**config.mk**
```make
export PLATFORM = asap7
export DESIGN_NAME = spike_rate_encoder
export DESIGN_NICKNAME = d
export VERILOG_FILES = /design/src/rtl/lif_pkg.sv /design/src/rtl/spike_enc_channel.sv /design/src/rtl/spike_rate_encoder.sv
export SDC_FILE = /design/constraint.sdc
export NUM_CORES = 1
export LEC_CHECK = 0
export BUFFER_PORTS_ARGS = -buffer_cell BUFx2_ASAP7_75t_R
export CORE_MARGIN = 2
export CORE_UTILIZATION = 65
export CORNER = TC
export CTS_CLUSTER_SIZE = 10
export DETAILED_ROUTE_END_ITERATION = 8
export GPL_ROUTABILITY_DRIVEN = 0
export PLACE_DENSITY = 0.95
export SLEW_MARGIN = 10
export SYNTH_ARGS = -nofsm -noshare
export SYNTH_HDL_FRONTEND = slang
export SYNTH_SLANG_ARGS = --single-unit
```
**constraint.sdc**
```tcl
# times in ps, capacitances in fF
create_clock -name clk -period 470 [get_ports clk]
set_clock_uncertainty 20 [all_clocks]
set_input_delay 47 -clock clk [delete_from_list [all_inputs] [get_ports clk]]
set_output_delay 47 -clock clk [all_outputs]
set_load 5 [all_outputs]
```
**src/rtl/lif_pkg.sv**
```systemverilog
// Shared types and defaults for the LIF input side: encoder FSM states and
// default intensity width / frame window.
package lif_pkg;

    typedef enum logic {
        ENC_IDLE = 1'b0,
        ENC_RUN  = 1'b1
    } enc_state_t;

    localparam int SPIKE_DATA_W = 8;
    localparam int SPIKE_WINDOW = 16;

endpackage

```
**src/rtl/spike_enc_channel.sv**
```systemverilog
// One rate-coding lane: a latched intensity added into an accumulator each step;
// the adder carry-out is the spike bit for that step.
module spike_enc_channel
    import lif_pkg::*;
#(
    parameter int DATA_W = SPIKE_DATA_W
) (
    input  logic              clk,
    input  logic              rst_n,
    input  logic              load,
    input  logic              step,
    input  logic [DATA_W-1:0] intensity,
    output logic              spike
);

    logic [DATA_W-1:0] acc_q, acc_d;
    logic [DATA_W-1:0] int_q, int_d;
    logic [DATA_W:0]   sum;

    assign sum   = {1'b0, acc_q} + {1'b0, int_q};
    assign spike = sum[DATA_W];

    // Accumulator restarts from zero on every new frame so spike timing is
    // identical for identical intensities.
    always_comb begin
        acc_d = acc_q;
        int_d = int_q;
        if (load) begin
            int_d = intensity;
            acc_d = '0;
        end else if (step) begin
            acc_d = sum[DATA_W-1:0];
        end
    end

    always_ff @(posedge clk or negedge rst_n) begin
        if (!rst_n) begin
            acc_q <= '0;
            int_q <= '0;
        end else begin
            acc_q <= acc_d;
            int_q <= int_d;
        end
    end

endmodule

```
**src/rtl/spike_rate_encoder.sv**
```systemverilog
// Frame-to-spike-train encoder: accepts NUM_CH intensities, then emits WINDOW
// timesteps of spike bits (one per step_en) from per-channel accumulators.
module spike_rate_encoder
    import lif_pkg::*;
#(
    parameter int NUM_CH = 8,
    parameter int DATA_W = SPIKE_DATA_W,
    parameter int WINDOW = SPIKE_WINDOW
) (
    input  logic                     clk,
    input  logic                     rst_n,
    input  logic                     in_valid,
    output logic                     in_ready,
    input  logic [NUM_CH*DATA_W-1:0] in_data,
    input  logic                     step_en,
    output logic [NUM_CH-1:0]        spike_out,
    output logic                     spike_valid,
    output logic                     frame_done,
    output logic                     busy
);

    localparam int SW = $clog2(WINDOW);
    localparam logic [SW-1:0] LAST_STEP = SW'(WINDOW - 1);

    enc_state_t        state_q, state_d;
    logic [SW-1:0]     step_q, step_d;
    logic [NUM_CH-1:0] spike_out_q, spike_out_d;
    logic              spike_valid_q, spike_valid_d;
    logic              frame_done_q, frame_done_d;

    logic              accept;
    logic              adv;
    logic [NUM_CH-1:0] ch_spike;

    assign in_ready = (state_q == ENC_IDLE);
    assign busy     = (state_q == ENC_RUN);
    assign accept   = in_ready && in_valid;
    assign adv      = busy && step_en;

    for (genvar g = 0; g < NUM_CH; g++) begin : g_ch
        spike_enc_channel #(
            .DATA_W(DATA_W)
        ) u_ch (
            .clk      (clk),
            .rst_n    (rst_n),
            .load     (accept),
            .step     (adv),
            .intensity(in_data[g*DATA_W +: DATA_W]),
            .spike    (ch_spike[g])
        );
    end

    // Outputs default to zero so nothing leaks out on cycles without a step.
    always_comb begin
        state_d       = state_q;
        step_d        = step_q;
        spike_out_d   = '0;
        spike_valid_d = 1'b0;
        frame_done_d  = 1'b0;
        case (state_q)
            ENC_IDLE: begin
                if (in_valid) begin
                    state_d = ENC_RUN;
                    step_d  = '0;
                end
            end
            ENC_RUN: begin
                if (step_en) begin
                    spike_out_d   = ch_spike;
                    spike_valid_d = 1'b1;
                    if (step_q == LAST_STEP) begin
                        frame_done_d = 1'b1;
                        state_d      = ENC_IDLE;
                        step_d       = '0;
                    end else begin
                        step_d = step_q + SW'(1);
                    end
                end
            end
            default: state_d = ENC_IDLE;
        endcase
    end

    always_ff @(posedge clk or negedge rst_n) begin
        if (!rst_n) begin
            state_q       <= ENC_IDLE;
            step_q        <= '0;
            spike_out_q   <= '0;
            spike_valid_q <= 1'b0;
            frame_done_q  <= 1'b0;
        end else begin
            state_q       <= state_d;
            step_q        <= step_d;
            spike_out_q   <= spike_out_d;
            spike_valid_q <= spike_valid_d;
            frame_done_q  <= frame_done_d;
        end
    end

    assign spike_out   = spike_out_q;
    assign spike_valid = spike_valid_q;
    assign frame_done  = frame_done_q;

endmodule

```
# == Yosys cells after proc, flatten, opt, wreduce, memory -nomap -nowiden ==
# Index checks and enable logic that the tools add are counted.
# classes
n_addsub,9
n_mul,0
n_div,0
magnitude_cmp,0
eq_ne,3
n_shift,0
mux,31
bitwise,1
n_reduce_logical,4
# op_table
operator,n
$mux W8,18
$add A8 B8 Y9,8
$mux W4,3
$mux W1,8
$pmux W4 S2,1
$add A4 B1 Y4 const B,1
$eq A4 B4 Y1 const B,1
$ne A2 B2 Y1 const B,2
$logic_and A1 B1 Y1,2
$pmux W1 S2,1
$reduce_and A2 Y1,1
$reduce_bool A2 Y1,1
$not A1 Y1,1
# totals
ff_bits,143
latchBits,0
ramBits,0
romBits,0
inputBits,68
out_inout_bits,12
wordCells,69
n_memories,0

# == Longest topological paths before layout ==
# Gate-level depths: netlist of the first run.
# depth
depth_word,4
mapped_depth,8
depth_no_buf,8

# == Hierarchy ==
# A second synthesis of the first run with hierarchy kept.
# hier_totals
cells_unflattened,884
area_unflattened_um2,128.552
# modules_own_cells
module,instances,cells_per_inst,area_per_inst_um2
spike_enc_channel,8,103,14.886
spike_rate_encoder,1,60,9.462

# == Least setup slack after synthesis of the first run ==
# Ideal clock, no wire load.
# synth_path
path_type,reg2reg
startpoint,register g_ch[2].u_ch.int_q[0]
endpoint,"register spike_out_q[2], in the netlist spike_out[2]"
setup_ps,22.8
t_arrival_ps,295.4
required_time_ps,427.2
slack_ps,131.8
path_stages_with_launch,9
n_path_buf,0
synth_period_minus_slack_ps,338.2
cell_sequence,DFFASRHQNx1 > NOR2x1 > FAx1 > MAJx2 > OA221x2 > OR3x1 > MAJx2 > MAJx2 > NOR2x1
# synth_via
elab_chain_len,3
# synth_lines
element,line_no,source
start: declaration,spike_enc_channel.sv:17,"logic [DATA_W-1:0] int_q, int_d;"
start signal: assignment,spike_enc_channel.sv:42,int_q <= int_d;
$add A8 B8 Y9,spike_enc_channel.sv:20,"assign sum = {1'b0, acc_q} + {1'b0, int_q};"
$mux W8,spike_rate_encoder.sv:68,if (step_en) begin
$mux W8,spike_rate_encoder.sv:60,case (state_q)
named net spike_out_d[2],spike_rate_encoder.sv:27,"logic [NUM_CH-1:0] spike_out_q, spike_out_d;"
end signal: assignment,spike_rate_encoder.sv:94,spike_out_q <= spike_out_d;
end: declaration,spike_rate_encoder.sv:27,
# The timed path passes the listed nets, and every way through them passes these cells.
# A chain may end at the register's enable or synchronous reset.

# == Final worst setup path of the first run ==
# layout_path
startpoint,"register state_q, in the netlist busy"
endpoint,register g_ch[2].u_ch.acc_q[0]
# layout_via
elab_chain_len,3
word_cells_on_any_way,5
classes_between,mux: 1; bitwise: 1; reduce/logical: 3
# layout_lines
element,line_no,source
start: declaration,spike_rate_encoder.sv:25,"enc_state_t state_q, state_d;"
start signal: assignment,spike_rate_encoder.sv:92,state_q <= state_d;
$not A1 Y1,-,
$logic_and A1 B1 Y1,spike_rate_encoder.sv:37,assign accept = in_ready && in_valid;
$mux W8 or $reduce_bool A2 Y1 (tied branches),-,
end signal: assignment,spike_enc_channel.sv:38,acc_q <= '0;
end signal: assignment,spike_enc_channel.sv:41,acc_q <= acc_d;
end: declaration,spike_enc_channel.sv:16,"logic [DATA_W-1:0] acc_q, acc_d;"
# Several ways; a longest one is shown, not always the timed one.

==> metrics.txt, run 1 <==
fin. max-slew vios 0; WS Path Type register to register; port buffer count 79; Top Ports 80; placed cell count 1136; synth warn 1; Seq/Total Area, Yosys 40.91%; gr usage total 9.882%; Initial Utilization between 60% and 70%; post-synthesis register bit count 143; Core Region 199.4 um^2; Syn Inst Count 878; Layout Area Growth over Synthesis 21.09%; Power Total 2960 uW; cell mode on critical path INVx2; Final Hold Vio Count 5; f_max 2696 MHz; Root Driver BUFx4; worst-skew pair later-pin latency 88 ps; slew margin rel. roughly an eighth; status finished with violations; H-tree Lvls 4; nets@finish 1314; Final Hold Slack -7.247 ps; first-pass GRT wire length ~4.5 mm; Critical-path top delay cell DFFASRHQNx1; Critical Path Source Type register; Die X-Extent ~18 um; critical path fanouts, max 30; xor/xnor cell area share of the yosys netlist around 7.9%; Hold Path Class primary input to asynchronous set/reset pin; setup bufs post-CTS 0; pwr dens 18450 mW/mm^2; Total Neg Setup Slack 0 ps; Simple-Gate Fraction of Synth Area 12.72%; largest net degree at the start of global routing 106; WL final 2.787 mm; clk buf depth 2; Num CTS Buffers 17; endpoints failing setup 0; r2r worst-path depth 6; wl on M2 879 um; num rows 52; main combinational cell family by area after synthesis compound AO/OA/AOI/OAI gates; R2R Path End g_ch[2].u_ch.acc_q[0]; final std cells w/o fill 1355; top sig layer M5; Setup crit end kind register; Compound-Gate Fraction of Synth Area 26.35%; Die Height 18.28 um; Layout fillers roughly 700; CTS tree done; failing checks hold timing; final worst-path cycle share between 70% and 80%; Clock Sinks 143; maximum VDD drop between 6 and 7 mV; required time worst endpoint roughly 520 ps; M3 routed WL 1.509 mm; vias 9978; Post-Syn Area 132.5 um^2; Initial DRC Count 282; CP arrival 416 ps; total grt overflow 0; syn avg cell area 0.1509 um^2; Cell Chain, Critical Path INVx2, NAND2x2, INVx2, BUFx3, AO21x1, OA21x2; dpl hpwl approximately 1.7 mm; adder-cell share of the synthesized area 5.491%; clock-pin slew on the worst setup and hold paths 15 ps; RSZ-0062 raised after global routing false; Wirelength per Cell approximately 2 um; die footprint 334.0 um^2; Leak Pwr 0.1043 uW; share of post-route cells with drive strength above 1 44.84%; vias in the first global route slightly above 9000; CP max stage delay 93 ps; Worst R2R Start busy; Yosys cell types 39; Tmin final 370.9 ps; ant diodes 0; M4 wire length 331 um; number of detailed-routing iterations run before antenna repair 4; max-cap viol count 0; Vias/cell 7.364; DRT antenna net count 0; residual DRC count 0; Worst-Margin Slew 277.5 ps; flop2flop setup slack just under 100 ps
## per-layer routing
layer | up-vias | track usage, %
M7 | - | 0
M3 | 827 | 21.83
M5 | 0 | 1.917
M2 | 5497 | 21.39
M1 | 3581 | -
M4 | 73 | 2.693
M6 | 0 | 0
## power breakdown
part           total [uW]  internal (uW)  switching [uW]
clock network         340            194             146
registers             977            632             345
logic                1640            983             660
total                2960           1810            1150
## per-stage QoR
| stage | setup WS, ps | area (um^2) | utilization (%) |
|---|---|---|---|
| after floorplan | 131.8 | 138.7 | - |
| after global placement | 119.3 | 141.8 | 71.13 |
| after detailed placement | 116.5 | 141.8 | 71.13 |
| after CTS | 113.7 | 160.3 | 80.40 |
| after global routing | 98.79 | 160.5 | 80.47 |
| final | 99.05 | 160.5 | 80.47 |
## critical path, delay by kind of cell, from the launching register on
family                 cells  cell delay [ps]
AND/OR/NAND/NOR            1               20
AO/OA/AOI/OAI              2               51
buffers and inverters      3              152
flip-flops                 1               93
## layout make-up
type | instances | area, um^2 | area share [%]
Tap cell | 104 | 3.033 | 1.890
Tie cell | 143 | 6.255 | 3.898
Clock buffer | 24 | 4.345 | 2.708
Inverter | 41 | 1.823 | 1.136
Multi-Input combinational cell | 614 | 69.56 | 43.35
Sequential cell | 143 | 54.21 | 33.78
Timing Repair Buffer | 278 | 20.59 | 12.83
Clock inverter | 8 | 0.6415 | 0.3998
## registers in the layout, indices dropped and copies added, names as in the netlist
register,count
busy,1
g_ch.u_ch.acc_q,64
step_q,4
g_ch.u_ch.int_q,64
frame_done,1
spike_out,8
spike_valid,1
## cells in the mapped netlist
cell,number,area (um^2)
AND2x2,23,2.012
AND3x1,18,1.575
AND4x1,1,0.1021
AND5x1,1,0.1166
AO211x2,1,0.2333
AO21x1,117,10.24
AO221x1,3,0.4374
AO32x1,1,0.1166
AOI211x1,3,0.5249
AOI21x1,13,1.516
AOI22x1,3,0.4374
BUFx2,45,3.281
BUFx3,22,1.925
BUFx4,2,0.2041
BUFx6f,10,1.458
DFFASRHQNx1,143,54.21
FAx1,8,1.633
INVx1,39,1.706
INVx2,2,0.1166
MAJx2,43,5.642
NAND2x1,11,0.9623
NAND2x2,1,0.1458
NAND3x1,5,0.8019
NOR2x1,82,7.173
OA211x2,25,2.916
OA21x2,53,5.409
OA221x2,8,1.866
OA222x2,7,1.225
OA22x2,19,2.770
OAI21x1,52,6.065
OAI22x1,8,1.166
OR2x2,22,1.925
OR3x1,16,1.400
OR4x1,4,0.4082
OR5x1,2,0.2333
TIEHIx1,1,0.04374
XNOR2x1,17,2.974
XNOR2x2,29,4.651
XOR2x2,18,2.887
## timing repair
| action | 4_1_cts | 5_1_grt |
|---|---|---|
| endpoints found under the hold margin | 143 | 2 |
| gates resized for setup | 0 | 0 |
| hold buffers | 185 | 2 |
## cell usage in the layout, fill, tap and decap left out, types with 19 or more instances in the layout
master,n
BUFx2,268
DFFASRHQNx1,143
TIEHIx1,143
AO21x1,117
NOR2x1,82
OA21x2,53
OAI21x1,52
MAJx2,43
INVx1,39
XNOR2x2,29
OA211x2,25
AND2x2,23
OR2x2,22
OA22x2,19
## kinds of logic after synthesis
group	count (synthesis)
DFF	143
other	1
xor gates and xnor gates	64
and+or+nand+nor	186
AOI/OAI and AO/OA	313
buffers and inverters	120
adders and majority gates	51
## worst max path at each step
| stage | startpoint | end | depth (start not counted) | slack, ps |
|---|---|---|---|---|
| after global routing | busy | g_ch[5].u_ch.acc_q[0] | 6 | 99 |
| after floorplan | g_ch[2].u_ch.int_q[0] | spike_out[2] | 8 | 132 |
| after CTS | busy | g_ch[3].u_ch.acc_q[0] | 6 | 114 |
| after detailed placement | busy | g_ch[5].u_ch.acc_q[5] | 5 | 116 |
| final | busy | g_ch[2].u_ch.acc_q[0] | 6 | 99 |
| after global placement | busy | g_ch[4].u_ch.acc_q[3] | 5 | 119 |
Power figures use the tool's default switching activity.
==> run 2, diff against run 1 <==
--- a/config.mk
+++ b/config.mk
@@ -5,14 +5,15 @@
 export SDC_FILE = /design/constraint.sdc
 export NUM_CORES = 1
 export LEC_CHECK = 0
+export ABC_AREA = 1
 export BUFFER_PORTS_ARGS = -buffer_cell BUFx2_ASAP7_75t_R
 export CORE_MARGIN = 2
-export CORE_UTILIZATION = 65
+export CORE_UTILIZATION = 55
 export CORNER = TC
 export CTS_CLUSTER_SIZE = 10
 export DETAILED_ROUTE_END_ITERATION = 8
 export GPL_ROUTABILITY_DRIVEN = 0
-export PLACE_DENSITY = 0.95
+export PLACE_DENSITY = 0.91
 export SLEW_MARGIN = 10
 export SYNTH_ARGS = -nofsm -noshare
 export SYNTH_HDL_FRONTEND = slang
==> constraint.sdc (replaced) <==
# times in ps, capacitances in fF
create_clock -name clk -period 314 [get_ports clk]
set_clock_uncertainty 20 [all_clocks]
set_input_delay 31.4 -clock clk [delete_from_list [all_inputs] [get_ports clk]]
set_output_delay 31.4 -clock clk [all_outputs]
set_load 5 [all_outputs]
==> run 2 against run 1 <==
Effect of this change:
- the run now ends clean
- setup slack lost 85 ps
- utilization down 7.9 points
- register-to-register slack got worse by 85 ps
- critical endpoint is now g_ch[5].u_ch.acc_q[4]
- critical path type unchanged
- sequential cell count unchanged
- count of clock-buffer cells in the layout fell by 3
==> metrics.txt, run 2 <==
top cell type's share of synthesized area 41.10% (+0.19 points); Seq/Total Area, Yosys 41.10% (+0.19 points); Yosys cell types 32 (-18%); num rows 56 (+7.7%); top cells by area, synth DFFASRHQNx1 (41%), OAI21x1 (7.6%), NOR2x1 (7.6%); nets@finish 1485 (+13%); Crit path buffers/inverters 0 (-3); maximum VDD drop 8.693 mV (+45%); CTS tree done; Power Total 3722 uW (+26%); Num CTS Buffers 17 (unchanged); Hold Path Class primary input to asynchronous set/reset pin; post-cts sizing count 0 (unchanged); total grt overflow 0 (unchanged); f_max 3339 MHz (+24%); fraction of registers with async set/reset 100.0% (unchanged); Critical-path top delay cell DFFASRHQNx1; Leak Pwr 0.1122 uW (+7.5%); Syn Inst Count 940 (+7.1%); first-pass GRT wire length 4.614 mm (+2.8%); Post-Syn Area 131.9 um^2 (-0.45%); Critical Path Source Type register; Setup crit end kind register; ant diodes 0 (unchanged); area leader, netlist DFFASRHQNx1; WS Path Type register to register; Root Driver BUFx4; kind of cell adding the most delay to the critical path flip-flops; post-synthesis register bit count 143 (unchanged); Initial DRC Count 210 (-26%); CP max stage delay 71 ps (-22 ps); DRT antenna net count 0 (unchanged); hold buffers post-CTS 245 (+32%); synth warn 1 (unchanged); die footprint 379.7 um^2 (+14%); status finished clean; CP arrival 338 ps (-78 ps); Synth Flop Type DFFASRHQNx1; Die Height 19.49 um (+6.6%); most frequent cells after synthesis DFFASRHQNx1 (143), NOR2x1 (114), INVx1 (109); number of detailed-routing iterations run before antenna repair 3 (-1); Clock Sinks 143 (unchanged); syn avg cell area 0.1403 um^2 (-7.0%); Tmin final 299.5 ps (-71.42 ps); commonest non-fill, non-tap cell in the layout BUFx2; Total Neg Setup Slack 0 ps (unchanged); fin. max-slew vios 0 (unchanged); final worst-path cycle share 95.39% (+16 points); worst-skew pair later-pin latency 86 ps (-2 ps); residual DRC count 0 (unchanged); port buffer count 79 (unchanged); gr usage total 8.929% (-0.95 points); slew margin rel. 54.64% (+41 points); most common cell in the netlist DFFASRHQNx1; Final Hold Vio Count 0 (-5); pwr dens 22050 mW/mm^2 (+19%); Initial Utilization 56.69% (-9.8 points); vias 10140 (+1.7%); H-tree Lvls 4 (unchanged); RSZ-0062 raised after global routing false; vias in the first global route 9692 (+5.2%); required time worst endpoint 353 ps (-163 ps); Wirelength per Cell 1.795 um (-13%); endpoints failing setup 0 (unchanged); most frequent cells in the layout BUFx2 (325), DFFASRHQNx1 (143), TIEHIx1 (143); Core Region 232.7 um^2 (+17%); setup bufs post-CTS 0 (unchanged); dpl hpwl 1.771 mm (+6.9%); Layout Area Growth over Synthesis 28.00%; Vias/cell 6.613 (-10%); WL final 2.754 mm (-1.2%); critical path fanouts, max 3 (-90%); setup slack after layout 14.47 ps (-84.58 ps); clk buf depth 2 (unchanged); largest net degree at the start of global routing 59 (-44%); clock-pin slew on the worst setup and hold paths 16 ps (about the same); Post-Place Worst Slack 24.74 ps (-91.72 ps); share of post-route cells with drive strength above 1 35.72% (-9.1 points); Die X-Extent 19.49 um (+6.6%); Top Ports 80 (unchanged); Worst-Margin Slew 145.1 ps (-132.4 ps); Cell Chain, Critical Path NOR2x1, FAx1, NOR2x1, OAI21x1, XNOR2x2, OAI22x1; max-cap viol count 0 (unchanged); cell mode on critical path NOR2x1
-- run 2: cell types whose count changed in the layout (fill, tap and decap cells not counted), sizes merged, moves of 29 or more --
| cell | delta |
|---|---|
| AO21 | -37 |
| AOI21 | +29 |
| BUF | +60 |
| INV | +75 |
| MAJ | -43 |
| NAND2 | +91 |
| NOR2 | +33 |
| OA21 | -31 |
| OAI21 | +34 |
-- run 2: area by class of cell --
type                    instances  area, um^2
fillers                      1037       63.86
clock buffers                  21       4.024
clock inverters                11      0.9769
inverters                     113       5.030
multi-input cells             650       69.55
well taps                     112       3.266
repair buffers                341       25.53
flip-flops and latches        143       54.21
tie cells                     143       6.255
-- run 2: worst min-delay path: stages --
cell    delay (ps)
BUFx2           13
BUFx2           15
BUFx2           16
BUFx4           27
BUFx6f          40
-- run 2: layer usage --
metal / vias up / global-route usage, % / wire length, um
M1: 3838 / - / -
M2: 5616 / 19.46 / 924
M3: 623 / 19.43 / 1476
M4: 67 / 2.227 / 277
M5: 0 / 2.111 / 75
M6: 0 / 0 / 0
M7: - / 0 / 0
-- run 2: path summary, 6_finish.rpt --
check                                 startpoint                     to  slack [ps]  cells after the start
setup / recovery           g_ch[5].u_ch.int_q[0]  g_ch[5].u_ch.acc_q[4]          14                      6
hold / removal                             rst_n  g_ch[0].u_ch.acc_q[2]           8                      5
setup reg to reg           g_ch[5].u_ch.int_q[0]  g_ch[5].u_ch.acc_q[4]          14                      6
hold reg to reg            g_ch[2].u_ch.acc_q[1]  g_ch[2].u_ch.acc_q[1]          36                      1
max in group asynchronous                  rst_n  g_ch[0].u_ch.acc_q[5]         204                      5
min in group clk                     in_data[23]  g_ch[2].u_ch.int_q[7]          10                      6
-- run 2: power by group --
part           internal, uW  total, uW  switching (uW)
sequential              855       1140             282
combinational           995       2080            1080
clock                   279        508             229
total                  2130       3720            1590
-- run 2: cell families after synthesis --
group                    after synthesis  share of synthesized area, %
buffers and inverters                146                         6.146
flip-flops                           143                         41.10
adder cells (fa/ha/maj)                8                         1.238
AND/OR/NAND/NOR                      306                         20.86
AO/OA/AOI/OAI                        273                         22.97
other                                  1                       0.03316
XOR/XNOR                              63                         7.660
-- run 2: metrics by stage --
| step | util [%] | instance area (um^2) | hold WS [ps] | instances |
|---|---|---|---|---|
| after detailed placement | 62.70 | 145.9 | 33.04 | 1256 |
| after CTS | 72.53 | 168.8 | 0.4772 | 1533 |
| after floorplan | - | 138.1 | -9.763 | 1082 |
| after global placement | 62.70 | 145.9 | 32.48 | 1256 |
| final | 72.56 | 168.8 | 7.842 | 1534 |
| after global routing | 72.56 | 168.8 | 6.758 | 1534 |
==> run 3, diff against run 2 <==
--- a/config.mk
+++ b/config.mk
@@ -8,12 +8,13 @@
 export ABC_AREA = 1
 export BUFFER_PORTS_ARGS = -buffer_cell BUFx2_ASAP7_75t_R
 export CORE_MARGIN = 2
-export CORE_UTILIZATION = 55
+export CORE_UTILIZATION = 61
 export CORNER = TC
 export CTS_CLUSTER_SIZE = 10
 export DETAILED_ROUTE_END_ITERATION = 8
 export GPL_ROUTABILITY_DRIVEN = 0
-export PLACE_DENSITY = 0.91
+export GPL_TIMING_DRIVEN = 0
+export PLACE_DENSITY = 0.95
 export SLEW_MARGIN = 10
 export SYNTH_ARGS = -nofsm -noshare
 export SYNTH_HDL_FRONTEND = slang
==> constraint.sdc (replaced) <==
# times in ps, capacitances in fF
create_clock -name clk -period 330 [get_ports clk]
set_clock_uncertainty 20 [all_clocks]
set_input_delay 33 -clock clk [delete_from_list [all_inputs] [get_ports clk]]
set_output_delay 33 -clock clk [all_outputs]
set_load 5 [all_outputs]
==> run 3 against run 2 <==
Effect of this change:
- setup slack better by 6.2 ps
- combinational power is 4% lower
- final area is 1.0% higher
- fmax is 3.2% lower
- wire length is 15% higher
- power is 4.6% lower
- count of clock-buffer cells in the layout is 1 lower
- critical path type unchanged
==> metrics.txt, run 3 (synthesis gave the netlist of run 2 again) <==
Final Hold Vio Count 0 (unchanged); hold buffers post-CTS 239 (-2.4%); Critical Path Source Type register; gr usage total 11.13% (+2.2 points); fin. max-slew vios 0 (unchanged); Initial Utilization 62.99% (+6.3 points); Hold Path Class primary input to register; nets@finish 1504 (+1.3%); Final Hold Slack 6.924 ps (-0.9176 ps); num rows 53 (-5.4%); Vias/cell 6.732 (+1.8%); worst-skew pair later-pin latency 87 ps (about the same); required time worst endpoint 376 ps (+24 ps); Root Driver BUFx4; Leak Pwr 0.1150 uW (+2.5%); slew margin rel. 56.73% (+2.1 points); clk buf depth 2 (unchanged); port buffer count 79 (unchanged); vias 10420 (+2.7%); number of detailed-routing iterations run before antenna repair 4 (+1); Layout fillers 806 (-22%); status finished clean; post-cts sizing count 0 (unchanged); RSZ-0062 raised after global routing false; residual DRC count 0 (unchanged); Worst-Margin Slew 138.5 ps (-6.685 ps); Top Ports 80 (unchanged); Die X-Extent 18.71 um (-4.0%); Tmin final 309.4 ps (+9.848 ps); pwr dens 20810 mW/mm^2 (-5.6%); WS Path Type register to register; Die Height 18.71 um (-4.0%); Power Total 3550 uW (-4.6%); die footprint 349.9 um^2 (-7.9%); vias in the first global route 10040 (+3.6%); final worst-path cycle share 93.75% (-1.6 points); Num CTS Buffers 17 (unchanged); setup bufs post-CTS 0 (unchanged); M3 routed WL 1.735 mm (+18%); commonest non-fill, non-tap cell in the layout BUFx2; total grt overflow 0 (unchanged); CP arrival 356 ps (+18 ps); CTS tree done; share of post-route cells with drive strength above 1 36.57% (+0.85 points); endpoints failing setup 0 (unchanged); maximum VDD drop 7.580 mV (-13%); first-pass GRT wire length 5.005 mm (+8.5%); max-cap viol count 0 (unchanged); f_max 3232 MHz (-3.2%); Layout Area Growth over Synthesis 29.32%; largest net degree at the start of global routing 61 (+3.4%); H-tree Lvls 4 (unchanged); Setup crit end kind register; Clock Sinks 143 (unchanged); critical path fanouts, max 10 (+7); clock-pin slew on the worst setup and hold paths 17 ps (about the same); WL final 3.155 mm (+15%); wl on M2 915 um (-0.97%); DRT antenna net count 0 (unchanged); most frequent cells in the layout BUFx2 (341), DFFASRHQNx1 (143), TIEHIx1 (143); Total Neg Setup Slack 0 ps (unchanged); M4 wire length 407 um (+47%); Core Region 209.4 um^2 (-10%); Wirelength per Cell 2.039 um (+14%); ant diodes 0 (unchanged); Initial DRC Count 239 (+14%); dpl hpwl 2.003 mm (+13%)
[run 3: where the power goes]
| part | switching [uW] | internal, uW |
|---|---|---|
| Combinational | 1040 | 952 |
| Clock | 221 | 248 |
| Sequential | 274 | 814 |
| Total | 1540 | 2010 |
[run 3: path summary, 6_finish.rpt]
path	startpoint	to	slack (ps)	cells past startpoint
worst max-delay path	busy	g_ch[4].u_ch.int_q[4]	21	7
worst min register to register	g_ch[6].u_ch.acc_q[1]	g_ch[6].u_ch.acc_q[1]	36	1
min in group asynchronous	rst_n	spike_out[2]	11	5
max in group asynchronous	rst_n	g_ch[5].u_ch.acc_q[3]	116	7
worst min-delay path	in_valid	g_ch[1].u_ch.acc_q[3]	7	6
worst max register to register	busy	g_ch[4].u_ch.int_q[4]	21	7
[run 3: metal layers]
metal | vias up | global-route usage (%) | part of all wire, %
M7 | - | 0 | 0
M6 | 0 | 0 | 0
M5 | 2 | 2.436 | 3.0
M4 | 85 | 2.684 | 13
M3 | 802 | 25.76 | 55
M2 | 5651 | 22.73 | 29
M1 | 3875 | - | -
[run 3: worst max-delay path: stages (launching register included)]
cell and delay [ps]:
DFFASRHQNx1 74, BUFx6f 31, AND2x2 23, BUFx6f 21
BUFx3 33, BUFx3 37, AO21x1 25, BUFx2 18
[run 3: cell type report]
class | count | area, um^2 | area share, %
clock inverters | 12 | 1.050 | 0.6154
flip-flops and latches | 143 | 54.21 | 31.78
tie cells | 143 | 6.255 | 3.667
clock buffers | 20 | 3.718 | 2.179
well taps | 106 | 3.091 | 1.812
repair buffers | 327 | 24.61 | 14.43
inverters | 113 | 5.030 | 2.949
multi-input cells | 650 | 69.55 | 40.77
plain buffers | 33 | 3.076 | 1.803
[run 3: stage by stage]
step	worst slack, ps	utilization [%]	cell area (um^2)	cells
6_report	20.62	81.46	170.6	1547
2_1_floorplan	31.98	-	138.1	1082
3_3_place_gp	21.20	70.18	147.0	1267
3_5_place_dp	36.29	70.62	147.9	1269
5_1_grt	14.39	81.46	170.6	1547
4_1_cts	25.49	81.22	170.1	1540
